<file path="src/rtl/vnp4_axil_timeout_guard.sv">
// AXI4-lite pass-through guard: one outstanding write and read, SLVERR on slave timeout, late responses absorbed.
// Optional VNP4_AXIL_GUARD_STATS_EN adds saturating timeout/orphan event counters.
module vnp4_axil_timeout_guard #(
  parameter int          ADDR_WIDTH     = 32,
  parameter int          DATA_WIDTH     = 32,
  parameter int          TIMEOUT_CYCLES = 256,
  parameter logic [31:0] TIMEOUT_RDATA  = 32'hDEAD_10CC
) (
  input  logic                    axi_aclk,
  input  logic                    axi_areset,
  input  logic [ADDR_WIDTH-1:0]   s_axi_awaddr,
  input  logic                    s_axi_awvalid,
  output logic                    s_axi_awready,
  input  logic [DATA_WIDTH-1:0]   s_axi_wdata,
  input  logic [DATA_WIDTH/8-1:0] s_axi_wstrb,
  input  logic                    s_axi_wvalid,
  output logic                    s_axi_wready,
  output logic [1:0]              s_axi_bresp,
  output logic                    s_axi_bvalid,
  input  logic                    s_axi_bready,
  input  logic [ADDR_WIDTH-1:0]   s_axi_araddr,
  input  logic                    s_axi_arvalid,
  output logic                    s_axi_arready,
  output logic [DATA_WIDTH-1:0]   s_axi_rdata,
  output logic [1:0]              s_axi_rresp,
  output logic                    s_axi_rvalid,
  input  logic                    s_axi_rready,
  output logic [ADDR_WIDTH-1:0]   m_axi_awaddr,
  output logic                    m_axi_awvalid,
  input  logic                    m_axi_awready,
  output logic [DATA_WIDTH-1:0]   m_axi_wdata,
  output logic [DATA_WIDTH/8-1:0] m_axi_wstrb,
  output logic                    m_axi_wvalid,
  input  logic                    m_axi_wready,
  input  logic [1:0]              m_axi_bresp,
  input  logic                    m_axi_bvalid,
  output logic                    m_axi_bready,
  output logic [ADDR_WIDTH-1:0]   m_axi_araddr,
  output logic                    m_axi_arvalid,
  input  logic                    m_axi_arready,
  input  logic [DATA_WIDTH-1:0]   m_axi_rdata,
  input  logic [1:0]              m_axi_rresp,
  input  logic                    m_axi_rvalid,
  output logic                    m_axi_rready,
`ifdef VNP4_AXIL_GUARD_STATS_EN
  output logic [15:0]             wr_timeout_cnt,
  output logic [15:0]             rd_timeout_cnt,
  output logic [15:0]             orphan_cnt,
`endif
  output logic                    wr_timeout,
  output logic                    rd_timeout
);
  localparam int CW = $clog2(TIMEOUT_CYCLES + 1);
  localparam logic [CW-1:0] CNT_MAX  = CW'(TIMEOUT_CYCLES);
  localparam logic [CW-1:0] CNT_LAST = CW'(TIMEOUT_CYCLES - 1);
  localparam logic [DATA_WIDTH-1:0] TO_RDATA = DATA_WIDTH'(TIMEOUT_RDATA);

  typedef enum logic [1:0] {W_IDLE, W_ISSUE, W_RESP, W_ORPHAN} wst_e;
  typedef enum logic [1:0] {R_IDLE, R_ISSUE, R_RESP, R_ORPHAN} rst_e;

  wst_e                    wst_q, wst_d;
  rst_e                    rst_q, rst_d;
  logic [ADDR_WIDTH-1:0]   awaddr_q, awaddr_d, araddr_q, araddr_d;
  logic [DATA_WIDTH-1:0]   wdata_q, wdata_d, rdata_q, rdata_d;
  logic [DATA_WIDTH/8-1:0] wstrb_q, wstrb_d;
  logic                    awv_q, awv_d, wv_q, wv_d, arv_q, arv_d;
  logic                    bv_q, bv_d, rv_q, rv_d;
  logic [1:0]              bresp_q, bresp_d, rresp_q, rresp_d;
  logic                    worph_q, worph_d, rorph_q, rorph_d;
  logic [CW-1:0]           wcnt_q, wcnt_d, rcnt_q, rcnt_d;
  logic                    wto_q, wto_d, rto_q, rto_d;
  logic                    w_acc, r_acc;

  // Upstream ready is gated by reset so nothing is accepted while reset is held.
  assign w_acc = (wst_q == W_IDLE) && s_axi_awvalid && s_axi_wvalid && !axi_areset;
  assign r_acc = (rst_q == R_IDLE) && s_axi_arvalid && !axi_areset;

  assign s_axi_awready = w_acc;
  assign s_axi_wready  = w_acc;
  assign s_axi_arready = r_acc;
  assign s_axi_bvalid  = bv_q;
  assign s_axi_bresp   = bresp_q;
  assign s_axi_rvalid  = rv_q;
  assign s_axi_rresp   = rresp_q;
  assign s_axi_rdata   = rdata_q;
  assign m_axi_awaddr  = awaddr_q;
  assign m_axi_awvalid = awv_q;
  assign m_axi_wdata   = wdata_q;
  assign m_axi_wstrb   = wstrb_q;
  assign m_axi_wvalid  = wv_q;
  assign m_axi_bready  = (wst_q == W_ISSUE) || (wst_q == W_ORPHAN);
  assign m_axi_araddr  = araddr_q;
  assign m_axi_arvalid = arv_q;
  assign m_axi_rready  = (rst_q == R_ISSUE) || (rst_q == R_ORPHAN);
  assign wr_timeout    = wto_q;
  assign rd_timeout    = rto_q;

  always_comb begin
    wst_d    = wst_q;
    awaddr_d = awaddr_q;
    wdata_d  = wdata_q;
    wstrb_d  = wstrb_q;
    awv_d    = awv_q && !m_axi_awready;
    wv_d     = wv_q && !m_axi_wready;
    bv_d     = bv_q;
    bresp_d  = bresp_q;
    worph_d  = worph_q;
    wcnt_d   = wcnt_q;
    wto_d    = 1'b0;
    case (wst_q)
      W_IDLE: if (w_acc) begin
        awaddr_d = s_axi_awaddr;
        wdata_d  = s_axi_wdata;
        wstrb_d  = s_axi_wstrb;
        awv_d    = 1'b1;
        wv_d     = 1'b1;
        wcnt_d   = '0;
        worph_d  = 1'b0;
        wst_d    = W_ISSUE;
      end
      W_ISSUE: begin
        wcnt_d = (wcnt_q == CNT_MAX) ? wcnt_q : wcnt_q + 1'b1;
        // A response landing in the final cycle wins over the timeout.
        if (m_axi_bvalid) begin
          bresp_d = m_axi_bresp;
          bv_d    = 1'b1;
          wst_d   = W_RESP;
        end else if (wcnt_q == CNT_LAST) begin
          bresp_d = 2'b10;
          bv_d    = 1'b1;
          worph_d = 1'b1;
          wto_d   = 1'b1;
          wst_d   = W_RESP;
        end
      end
      W_RESP: if (s_axi_bready) begin
        bv_d  = 1'b0;
        wst_d = worph_q ? W_ORPHAN : W_IDLE;
      end
      W_ORPHAN: if (m_axi_bvalid) wst_d = W_IDLE;
      default: wst_d = W_IDLE;
    endcase
  end

  always_comb begin
    rst_d    = rst_q;
    araddr_d = araddr_q;
    arv_d    = arv_q && !m_axi_arready;
    rv_d     = rv_q;
    rdata_d  = rdata_q;
    rresp_d  = rresp_q;
    rorph_d  = rorph_q;
    rcnt_d   = rcnt_q;
    rto_d    = 1'b0;
    case (rst_q)
      R_IDLE: if (r_acc) begin
        araddr_d = s_axi_araddr;
        arv_d    = 1'b1;
        rcnt_d   = '0;
        rorph_d  = 1'b0;
        rst_d    = R_ISSUE;
      end
      R_ISSUE: begin
        rcnt_d = (rcnt_q == CNT_MAX) ? rcnt_q : rcnt_q + 1'b1;
        if (m_axi_rvalid) begin
          rdata_d = m_axi_rdata;
          rresp_d = m_axi_rresp;
          rv_d    = 1'b1;
          rst_d   = R_RESP;
        end else if (rcnt_q == CNT_LAST) begin
          rdata_d = TO_RDATA;
          rresp_d = 2'b10;
          rv_d    = 1'b1;
          rorph_d = 1'b1;
          rto_d   = 1'b1;
          rst_d   = R_RESP;
        end
      end
      R_RESP: if (s_axi_rready) begin
        rv_d  = 1'b0;
        rst_d = rorph_q ? R_ORPHAN : R_IDLE;
      end
      R_ORPHAN: if (m_axi_rvalid) rst_d = R_IDLE;
      default: rst_d = R_IDLE;
    endcase
  end

  always_ff @(posedge axi_aclk or posedge axi_areset) begin
    if (axi_areset) begin
      wst_q <= W_IDLE;  rst_q <= R_IDLE;
      awaddr_q <= '0;   araddr_q <= '0;
      wdata_q <= '0;    rdata_q <= '0;   wstrb_q <= '0;
      awv_q <= 1'b0;    wv_q <= 1'b0;    arv_q <= 1'b0;
      bv_q <= 1'b0;     rv_q <= 1'b0;
      bresp_q <= '0;    rresp_q <= '0;
      worph_q <= 1'b0;  rorph_q <= 1'b0;
      wcnt_q <= '0;     rcnt_q <= '0;
      wto_q <= 1'b0;    rto_q <= 1'b0;
    end else begin
      wst_q <= wst_d;       rst_q <= rst_d;
      awaddr_q <= awaddr_d; araddr_q <= araddr_d;
      wdata_q <= wdata_d;   rdata_q <= rdata_d;  wstrb_q <= wstrb_d;
      awv_q <= awv_d;       wv_q <= wv_d;        arv_q <= arv_d;
      bv_q <= bv_d;         rv_q <= rv_d;
      bresp_q <= bresp_d;   rresp_q <= rresp_d;
      worph_q <= worph_d;   rorph_q <= rorph_d;
      wcnt_q <= wcnt_d;     rcnt_q <= rcnt_d;
      wto_q <= wto_d;       rto_q <= rto_d;
    end
  end

`ifdef VNP4_AXIL_GUARD_STATS_EN
  logic [1:0]  orph_inc;
  logic [16:0] orph_sum;
  assign orph_inc = {1'b0, (wst_q == W_ORPHAN) && m_axi_bvalid}
                  + {1'b0, (rst_q == R_ORPHAN) && m_axi_rvalid};
  assign orph_sum = {1'b0, orphan_cnt} + {15'd0, orph_inc};

  always_ff @(posedge axi_aclk or posedge axi_areset) begin
    if (axi_areset) begin
      wr_timeout_cnt <= '0;
      rd_timeout_cnt <= '0;
      orphan_cnt     <= '0;
    end else begin
      if (wto_q && wr_timeout_cnt != 16'hFFFF) wr_timeout_cnt <= wr_timeout_cnt + 16'd1;
      if (rto_q && rd_timeout_cnt != 16'hFFFF) rd_timeout_cnt <= rd_timeout_cnt + 16'd1;
      orphan_cnt <= orph_sum[16] ? 16'hFFFF : orph_sum[15:0];
    end
  end
`endif
endmodule

</file>
<file path="config.mk">
export PLATFORM = ihp-sg13g2
export DESIGN_NAME = vnp4_axil_timeout_guard
export DESIGN_NICKNAME = d
export VERILOG_FILES = /design/src/rtl/vnp4_axil_timeout_guard.sv
export SDC_FILE = /design/constraint.sdc
export NUM_CORES = 1
export LEC_CHECK = 0
export ABC_AREA = 1
export BUFFER_PORTS_ARGS = -buffer_cell sg13g2_buf_2
export CORE_ASPECT_RATIO = 1.25
export CORE_MARGIN = 20
export CORE_UTILIZATION = 50
export CTS_CLUSTER_DIAMETER = 60
export DETAILED_ROUTE_END_ITERATION = 8
export GPL_ROUTABILITY_DRIVEN = 0
export GPL_TIMING_DRIVEN = 0
export PLACE_DENSITY = 0.82
export SLEW_MARGIN = 40
export SYNTH_ARGS = -nofsm -noshare
export SYNTH_HDL_FRONTEND = slang
export SYNTH_SLANG_ARGS = --single-unit
</file>
<file path="constraint.sdc">
create_clock -name axi_aclk -period 4.3 [get_ports axi_aclk]
set_clock_uncertainty 0.1 [all_clocks]
set_input_delay 0.215 -clock axi_aclk [delete_from_list [all_inputs] [get_ports axi_aclk]]
set_output_delay 0.215 -clock axi_aclk [all_outputs]
set_load 0.02 [all_outputs]
</file>
Word level (Yosys, flattened, before mapping)
Cells that the tools add are included.

operators by class
  multiplexer cells = 50
  reduce and logical (&&, ||, !) cells = 34
  equal/unequal tests = 24
  add/subtract/negate cells = 2

operators with widths
  operator               count
  $mux W32               2
  $mux W9                4
  $pmux W9 S2            2
  $mux W2                14
  $mux W1                22
  $ne A2 B2 Y1 const B   10
  $add A9 B1 Y9 const B  2
  $eq A9 B8 Y1 const B   2
  $eq A9 B9 Y1 const B   2
  $pmux W2 S4            2
  $reduce_and A4 Y1      4
  $reduce_and A3 Y1      4
  $reduce_bool A2 Y1     6
  $eq A2 B2 Y1 const B   4
  $logic_and A1 B1 Y1    8
  $pmux W1 S2            4
  $reduce_and A2 Y1      4
  $ne A3 B2 Y1 const B   2
  $eq A2 B1 Y1 const B   2
  $logic_not A1 Y1       4
  $logic_not A2 Y1       2
  $ne A2 B1 Y1 const B   2
  $logic_or A1 B1 Y1     2

word-level totals
  word-level logic and storage cells = 130
  output and inout bits = 148
  bits in registers = 167

Logic depth before layout (Yosys ltp)
Gate-level depths: netlist (run 1).

  word-level depth = 6
  depth in mapped cells = 10

Worst setup path after synthesis (run 1)
OpenSTA, ideal clock, no wires.

  path kind = input to output
  start point = in axi_areset
  end point = out s_axi_wready
  stages on the path = 6
  arrival time = 3489 ps
  setup slack = 496 ps
  cell sequence = inv_1 -> and3_1 -> nand2_1 -> buf_1 -> inv_1 -> buf_1

between the ends
  word-level cells in the longest chain between the ends = 2

ends and longest elaborated chain
  element                     RTL line  RTL
  start: declaration          10        input logic axi_areset,
  $logic_not A1 Y1 (no line)  -
  $logic_and A1 B1 Y1         75        assign w_acc = (wst_q == W_IDLE) && s_axi_awvalid && s_axi_wvalid && !axi_areset;
  end: declaration            17        output logic s_axi_wready,

Every way passes these cells.

Worst setup path after layout (run 1)
Ends and elaborated chain as after synthesis.

==> qor.yml, run 1 <==
period_share_pct: 45.44
max_freq_ghz: 0.5118
cts.path.max_buffers: 3
grt_max_degree: 17
finalSetupTns_ps: 0
netlist_instances: 577
ys_seq_area_share_pct: 64.92
nets: 1262
row_count: 46
finalNonFillerCells: 1119
diodes: 0
ant_nets: 0
clk_latency_ps: 370
die-area_sq_um: 39590
start_util_pct: 51.19
synth_comb_area_leader: "multiplexers"
syn_nets: 725
utilization_pct: 79.22
drv_fanout: 1
dp.final_hpwl_microns: 23900
yosysTopAreaCell: "dfrbpq_1"
htree_levels: 5
arrival_ps: 1640
highest-signal-layer: "Metal4"
cp_top_family: "buffers and inverters"
ys_ff_latch: 167
relSlewSlack_pct: 86.92
wl_metal4_microns: 2307
root_buffer: "buf_8"
cts-resized-gates: 0
via_count: 6538
hold_violations: 0
clock_sinks: 167
netlist_top_cells_area: "dfrbpq_1, mux2_1, o21ai_1"
muxShareOfSynthArea_pct: 14.40
drt_wl_total_microns: 37290
cts-buffers-inserted: 49
p_per_area_nw_per_um2: 350.2
start_kind: "input port"
min_path_type: "input port to asynchronous set/reset pin"
ys.flop_type: "dfrbpq_1"
grt_overflow: 0
syn_area_sq_um: 12600
worst_r2r_path_depth: 13
critPathRequiredTime_ps: 3980
timing.critical_path.buf_inv: 9
syn_area_per_cell_sq_um: 21.84
layout_common_cells: "buf_2, dfrbpq_1, dlygate4sd3_1"
status: "finished, violations left"
synth_cell_types: 28
ir_drop_mv: 5.360
grt_use_total_pct: 12.43
cp-end-kind: "primary output"
synth_xor_area_share_pct: 0
drt-wirelength-per-cell_microns: 33.33
reg2reg_slack_ps: 2400
finalMaxSlewViolations: 0
slowest_delay_ps: 230
reg2reg_to: "s_axi_rdata[3]$_DFFE_PP0P_"
violations: "fanout limit"
hold_buffers: 143
taps: 0
tightest_slew_ps: 327.9
drv_cap: 0
pin_count: 296
yosys_warnings: 1
fin_hold_ws_ps: 170.6
coreArea_sq_um: 24620
clkTransAtPathRegs_ps: 30
synth_compound_area_share_pct: 4.491
p_leak_nw: 549.4
drt_iter0_drc: 377
drt_first_pass_iters: 5
grt_pass1_wl_microns: 54310
setup_violations: 0
path_depth: 11
post-route-min-period_ps: 1954
post-cts-setup-buffers: 0
viasPerCell: 5.843
place_inst: 920
die_y_microns: 217.5
cp_max_fo: 8
path_common_cell: "buf_1"
synthSimpleGateAreaFrac_pct: 11.22
die_x_microns: 182
final_common_cell: "buf_2"
crit_chain: "buf_2 -> inv_1 -> buf_1 -> buf_1 -> buf_1 -> and3_1 -> nand2_1 -> buf_1 -> inv_1 -> buf_1 -> buf_2"
wl_metal2_microns: 21050
rr_startpoint: "rst_q[0]$_DFFE_PP0P_"
areaGrowthSynthToFinish_pct: 54.77
netlist.area_leader.share_pct: 64.92
path_class: "input port to primary output"
grt_pass1_vias: 6541
antenna_found_initial: 0
routed-wl-metal3_microns: 13940
crit_path_top_delay_cell: "buf_1"
drc: 0
layout-drive-gt1-share_pct: 35.12
rsz0062_at_grt: "false"
port_buffers: 295
cts_tree: "built"
## state kept, by name, indices dropped and copies added (netlist names)
name / flops
wr_timeout: 1
m_axi_arvalid: 1
rcnt_q: 9
rorph_q: 1
wst_q: 2
m_axi_araddr: 32
m_axi_awaddr: 32
worph_q: 1
m_axi_wvalid: 1
wcnt_q: 9
s_axi_bvalid: 1
s_axi_rvalid: 1
m_axi_awvalid: 1
s_axi_bresp: 2
s_axi_rresp: 2
m_axi_wdata: 32
m_axi_wstrb: 4
rst_q: 2
s_axi_rdata: 32
rd_timeout: 1
## power by group
part	internal, mW	switching (mW)	total (mW)
logic	0.850	1.03	1.88
clock network	1.11	0.531	1.64
registers	3.03	0.273	3.31
total	4.99	1.84	6.83
## tightest hold or removal path, stage by stage
cell	delay [ps]
buf_2	60
inv_1	80
buf_1	150
## cell usage after synthesis (2+ instances only)
library cell	count
nand2b_1	2
nand4_1	2
a21oi_1	12
nor3_2	2
buf_1	13
buf_16	2
inv_2	4
buf_2	3
a22oi_1	2
nor3_1	3
nand2_2	4
dfrbpq_1	167
nor2_2	26
o21ai_1	45
nand2_1	55
nor2b_2	3
buf_8	2
nand3_1	16
nor2b_1	5
nor2_1	45
inv_1	57
mux2_1	100
buf_4	2
## logic make-up (layout without fill, tap and decap cells)
logic type             after synthesis  in the layout
AOI/OAI and AO/OA                   61             61
buffers and inverters               83            625
DFF                                167            167
muxes                              100            100
and+or+nand+nor                    166            166
## worst max path at each step
stage | startpoint | to
floorplan | axi_areset | s_axi_wready
global placement | axi_areset | m_axi_wdata[22]$_DFFE_PP0P_
detailed placement | axi_areset | m_axi_wdata[28]$_DFFE_PP0P_
CTS | axi_areset | s_axi_wready
global route | axi_areset | s_axi_wready
finish | axi_areset | s_axi_wready
## layout make-up
class | instances | area, sq um
multi-input cells | 327 | 3794
clock inverters | 7 | 38.10
plain buffers | 22 | 288.5
clock buffers | 49 | 1504
inverters | 61 | 339.3
fillers | 805 | 5117
flip-flops and latches | 167 | 8181
repair buffers | 486 | 5360
## metrics by stage
step | setup slack, ps | total power, mW | instance area, sq um
after floorplan | 495.9 | 4.265 | 12600
after global placement | -751.8 | 4.984 | 15280
after detailed placement | 2132 | 5.029 | 15630
after CTS | 2366 | 6.744 | 19500
after global routing | 2199 | 7.084 | 19500
final | 2346 | 6.831 | 19500
## per-layer routing
| metal | up-vias | GRT usage, % |
|---|---|---|
| Metal4 | 0 | 1.048 |
| Metal5 | - | 0 |
| Metal2 | 3127 | 35.26 |
| Metal3 | 290 | 15.86 |
| Metal1 | 3121 | - |
No activity file was read; power rests on OpenSTA's default activity.
==> run 2: changes to the inputs <==
--- a/config.mk
+++ b/config.mk
@@ -9,12 +9,12 @@
 export BUFFER_PORTS_ARGS = -buffer_cell sg13g2_buf_2
 export CORE_ASPECT_RATIO = 1.25
 export CORE_MARGIN = 20
-export CORE_UTILIZATION = 50
+export CORE_UTILIZATION = 45
 export CTS_CLUSTER_DIAMETER = 60
 export DETAILED_ROUTE_END_ITERATION = 8
 export GPL_ROUTABILITY_DRIVEN = 0
 export GPL_TIMING_DRIVEN = 0
-export PLACE_DENSITY = 0.82
+export PLACE_DENSITY = 0.78
 export SLEW_MARGIN = 40
 export SYNTH_ARGS = -nofsm -noshare
 export SYNTH_HDL_FRONTEND = slang
==> constraint.sdc (replaced) <==
create_clock -name axi_aclk -period 1.6 [get_ports axi_aclk]
set_clock_uncertainty 0.1 [all_clocks]
set_input_delay 0.08 -clock axi_aclk [delete_from_list [all_inputs] [get_ports axi_aclk]]
set_output_delay 0.08 -clock axi_aclk [all_outputs]
set_load 0.02 [all_outputs]
==> run 2 against run 1 <==
  * The run still ends with fanout limit unresolved
  * Flip-flop and latch count did not move
  * First-iteration DRC count up 2.1%
  * Critical path depth unchanged
  * Largest cell class unchanged
==> qor.yml, run 2 (same netlist as run 1, synthesis figures left out) <==
dp_slack_ps: -398.6
period_share_pct: 93.39
drv_fanout: 1
finalNonFillerCells: 1131
reg2reg_to: "rcnt_q[7]$_DFFE_PP0P_"
coreArea_sq_um: 27090
clk_latency_ps: 370
htree_levels: 5
setup_slack_ps: 105.8
drc: 0
clkTransAtPathRegs_ps: 30
drt_wl_total_microns: 38050
die_x_microns: 189.7
die-area_sq_um: 43080
worst_r2r_path_depth: 11
clock_sinks: 167
finalSetupTns_ps: 0
fin_hold_ws_ps: 32.89
p_leak_nw: 685.9
min_to: "m_axi_araddr[6]$_DFFE_PP0P_"
max_freq_ghz: 0.6693
die_y_microns: 227.1
layout_common_cells: "buf_2, dfrbpq_1, dlygate4sd3_1"
areaGrowthSynthToFinish_pct: 56.44
critPathRequiredTime_ps: 1730
p_per_area_nw_per_um2: 937.5
hold_path_startpoint: "s_axi_arvalid"
grt_pass1_vias: 6606
metal3_usage_pct: 15.35
nFillCells: 1020
pin_count: 296
ant_nets: 0
drv_cap: 0
start_util_pct: 46.53
reg2reg_slack_ps: 110
status: "finished, violations left"
violations: "fanout limit"
cts-buffers-inserted: 49
register_area_sq_um: 8183
row_count: 48
holdPathStages: 4
viasPerCell: 5.735
arrival_ps: 1630
final_common_cell: "buf_2"
setup_violations: 0
root_buffer: "buf_8"
layout-drive-gt1-share_pct: 36.60
nets: 1274
grt_pass1_wl_microns: 54210
tightest_slew_ps: 287.7
cts.path.max_buffers: 3
place_inst: 921
rr_startpoint: "rst_q[0]$_DFFE_PP0P_"
start_kind: "flip-flop"
ir_drop_mv: 11.87
via_count: 6486
port_buffers: 295
grt_overflow: 0
drt_first_pass_iters: 4
post-route-min-period_ps: 1494
antenna_found_initial: 0
cp_max_fo: 8
finalMaxSlewViolations: 0
grtUsagemetal4_pct: 0.1975
rsz0062_at_grt: "true"
diodes: 0
multi_input_area_sq_um: 3819
min_path_type: "input port to flip-flop"
drt_iter0_drc: 385
relSlewSlack_pct: 88.53
grt_busiest_layer: "Metal2"
grt_max_degree: 17
grt_use_total_pct: 11.42
path_class: "flip-flop to flip-flop"
dp.final_hpwl_microns: 24270
hold_violations: 0
grt_util_metal2_pct: 32.20
taps: 0
drt-wirelength-per-cell_microns: 33.64
cts_tree: "built"
cp-end-kind: "flip-flop"
## run 2: cell types whose count changed in the layout (fill, tap and decap cells not counted), sizes merged
cell / previous run / this run
dlygate4sd3: 143 / 147
buf: 414 / 422
## run 2: how the worst max path moves through the flow
stage                                    to  slack, ps                   from  depth (start not counted)
2_1_floorplan  m_axi_awaddr[10]$_DFFE_PP0P_        280             axi_areset                          6
6_report              rcnt_q[7]$_DFFE_PP0P_        110   rst_q[0]$_DFFE_PP0P_                         11
3_5_place_dp    m_axi_wdata[24]$_DFFE_PP0P_       -400             axi_areset                         11
3_3_place_gp    m_axi_wdata[27]$_DFFE_PP0P_       -270             axi_areset                          7
4_1_cts         s_axi_rdata[15]$_DFFE_PP0P_          5  rcnt_q[1]$_DFFE_PP0P_                         10
5_1_grt               rcnt_q[7]$_DFFE_PP0P_        -10   rst_q[0]$_DFFE_PP0P_                         11
## run 2: through the flow
step	util [%]	cell area [sq um]	power, mW
2_1_floorplan	-	12620	11.40
3_3_place_gp	56.46	15290	13.35
3_5_place_dp	57.77	15650	13.55
4_1_cts	72.39	19610	18.22
5_1_grt	72.79	19720	19.17
6_report	72.79	19720	18.48
## run 2: final cells by class
class | count | share of cell area, %
Multi-Input combinational cell | 327 | 19.37
Timing Repair Buffer | 499 | 28.05
Sequential cell | 167 | 41.51
Buffer | 21 | 1.445
Clock inverter | 7 | 0.1933
Clock buffer | 49 | 7.629
Inverter | 61 | 1.804
## run 2: repair_timing
item	in CTS	in global routing
pin swaps	0	2
gates resized for setup	10	15
setup buffers	0	8
endpoints found under the hold margin	150	0
hold buffers	147	0
setup endpoints to repair	17	29
## run 2: routing by layer
metal	routed length, microns	up-vias
Metal5	4	-
Metal4	1459	2
Metal3	14740	207
Metal2	21840	3134
Metal1	-	3143
## run 2: power by group
group          switching (mW)  internal, mW  total [mW]
logic                    2.81          2.35        5.15
registers               0.735          8.16        8.89
clock network            1.46          2.98        4.44
total                    5.00          13.5        18.5
## run 2: worst max-delay path, stage by stage, from the launching register on
cell and delay, ps:
dfrbpq_2 210, inv_1 70, nor2_2 60, buf_4 100
buf_4 120, nand2_1 60, nor3_1 160, nor2_1 80
buf_2 100, buf_2 120, o21ai_1 70, and2_1 120
==> run 3: changes to the inputs <==
--- a/config.mk
+++ b/config.mk
@@ -14,7 +14,7 @@
 export DETAILED_ROUTE_END_ITERATION = 8
 export GPL_ROUTABILITY_DRIVEN = 0
 export GPL_TIMING_DRIVEN = 0
-export PLACE_DENSITY = 0.78
+export PLACE_DENSITY_LB_ADDON = 0.2
 export SLEW_MARGIN = 40
 export SYNTH_ARGS = -nofsm -noshare
 export SYNTH_HDL_FRONTEND = slang
==> run 3 against run 2 <==
  * The run still ends with fanout limit unresolved
  * Core utilization barely moved
  * Hold slack improved by 6.3 ps
  * Via count fell by 2.8%
  * Wire length fell by 7.0%
==> qor.yml, run 3 (same netlist as run 1, synthesis figures left out) <==
row_count: 48
die_y_microns: 227.1
viasPerCell: 5.590
drt_first_pass_iters: 4
cp-end-kind: "flip-flop"
path_class: "flip-flop to flip-flop"
root_buffer: "buf_8"
cts_tree: "built"
wl_metal4_microns: 968
grt_pass1_wl_microns: 51950
max_freq_ghz: 0.6407
timing.critical_path.buf_inv: 3
critPathRequiredTime_ps: 1760
p_leak_nw: 683.9
routed-wl-metal3_microns: 14840
clock_sinks: 167
final_common_cell: "buf_2"
finalSetupTns_ps: 0
dpl_cell_area_sq_um: 15640
wl_metal2_microns: 19590
taps: 0
hold_violations: 0
min_path_type: "input port to asynchronous set/reset pin"
p_total_mw: 18.32
coreArea_sq_um: 27090
crit_path_top_delay_cell: "dfrbpq_1"
finalMaxSlewViolations: 0
layout_common_cells: "buf_2, dfrbpq_1, dlygate4sd3_1"
crit_chain: "nand2_2 -> nor2b_2 -> nand3_1 -> nor3_2 -> nand2_2 -> a21oi_2 -> buf_8 -> buf_8 -> buf_1 -> o21ai_1"
grt_overflow: 0
die-area_sq_um: 43080
cts.path.max_buffers: 3
status: "finished, violations left"
drv_fanout: 1
slowest_delay_ps: 190
clk_latency_ps: 380
ir_drop_mv: 11.53
htree_levels: 5
ant_nets: 0
diodes: 0
grt_max_degree: 17
cts-buffers-inserted: 49
clkTransAtPathRegs_ps: 30
drt_iter0_drc: 310
violations: "fanout limit"
die_x_microns: 189.7
tightest_slew_ps: 345.2
start_kind: "flip-flop"
arrival_ps: 1720
drt_wl_total_microns: 35400
relSlewSlack_pct: 86.23
via_count: 6305
antenna_found_initial: 0
drv_cap: 0
drc: 0
dp.final_hpwl_microns: 24190
port_buffers: 295
fin_area_sq_um: 19730
pin_count: 296
setup_violations: 0
drt-wirelength-per-cell_microns: 31.38
utilization_pct: 72.84
nFillCells: 1025
nets: 1271
start_util_pct: 46.53
p_per_area_nw_per_um2: 928.7
areaGrowthSynthToFinish_pct: 56.54
grt_pass1_vias: 6646
cp_top_family: "simple AND/OR/NAND/NOR gates"
period_share_pct: 97.54
grt_use_total_pct: 10.82
cp_max_fo: 8
post-route-min-period_ps: 1561
layout-drive-gt1-share_pct: 36.26
run 3: per-layer routing:
layer | vias up | global-route usage (%) | part of all wire (%)
Metal1 | 3141 | - | -
Metal2 | 3041 | 28.60 | 55
Metal3 | 123 | 15.87 | 42
Metal4 | 0 | 0.3743 | 2.7
Metal5 | - | 0 | 0
run 3: layout make-up:
cell class / count / area [sq um] / share of cell area, %
buffer: 21 / 281.2 / 1.426
clock buffer: 49 / 1504 / 7.624
clock inverter: 7 / 38.10 / 0.1931
inverter: 61 / 359.3 / 1.821
multi-input combinational: 327 / 3812 / 19.32
sequential: 167 / 8185 / 41.49
timing repair buffer: 496 / 5548 / 28.12
run 3: final timing paths:
kind / cells past startpoint / from / slack, ps / endpoint
worst min register to register: 2 / m_axi_awvalid$_DFF_PP0_ / 190 / m_axi_awvalid$_DFF_PP0_
worst max register to register: 10 / rcnt_q[0]$_DFFE_PP0P_ / 40 / s_axi_rdata[5]$_DFFE_PP0P_
min in group axi_aclk: 7 / s_axi_arvalid / 90 / rst_q[1]$_DFFE_PP0P_
max in group asynchronous: 6 / axi_areset / 650 / m_axi_awaddr[23]$_DFFE_PP0P_
worst max-delay path: 10 / rcnt_q[0]$_DFFE_PP0P_ / 40 / s_axi_rdata[5]$_DFFE_PP0P_
worst min-delay path: 3 / axi_areset / 40 / s_axi_rdata[31]$_DFFE_PP0P_
run 3: power breakdown:
group	total [mW]	switching (mW)	internal, mW
clock network	4.38	1.40	2.98
logic	5.10	2.76	2.34
registers	8.85	0.689	8.16
run 3: what timing repair did:
item,CTS,global route
gates resized for setup,11,12
setup buffers,0,4
setup endpoints to repair,81,25
gates cloned,0,0
endpoints found under the hold margin,155,1
pin swaps,0,2
hold buffers,149,1
run 3: through the flow:
| stage | hold slack [ps] | cells | worst slack, ps |
|---|---|---|---|
| after floorplan | 52.44 | 577 | 279.4 |
| after global placement | 125.4 | 872 | -233.1 |
| after detailed placement | 126.9 | 920 | -597.8 |
| after CTS | 22.04 | 1124 | 2.823 |
| after global routing | 54.33 | 1128 | -15.04 |
| final | 39.24 | 1128 | 39.31 |
run 3: worst min-delay path, delay by kind of cell:
kind	cells	cell delay [ps]
buf+inv	3	280
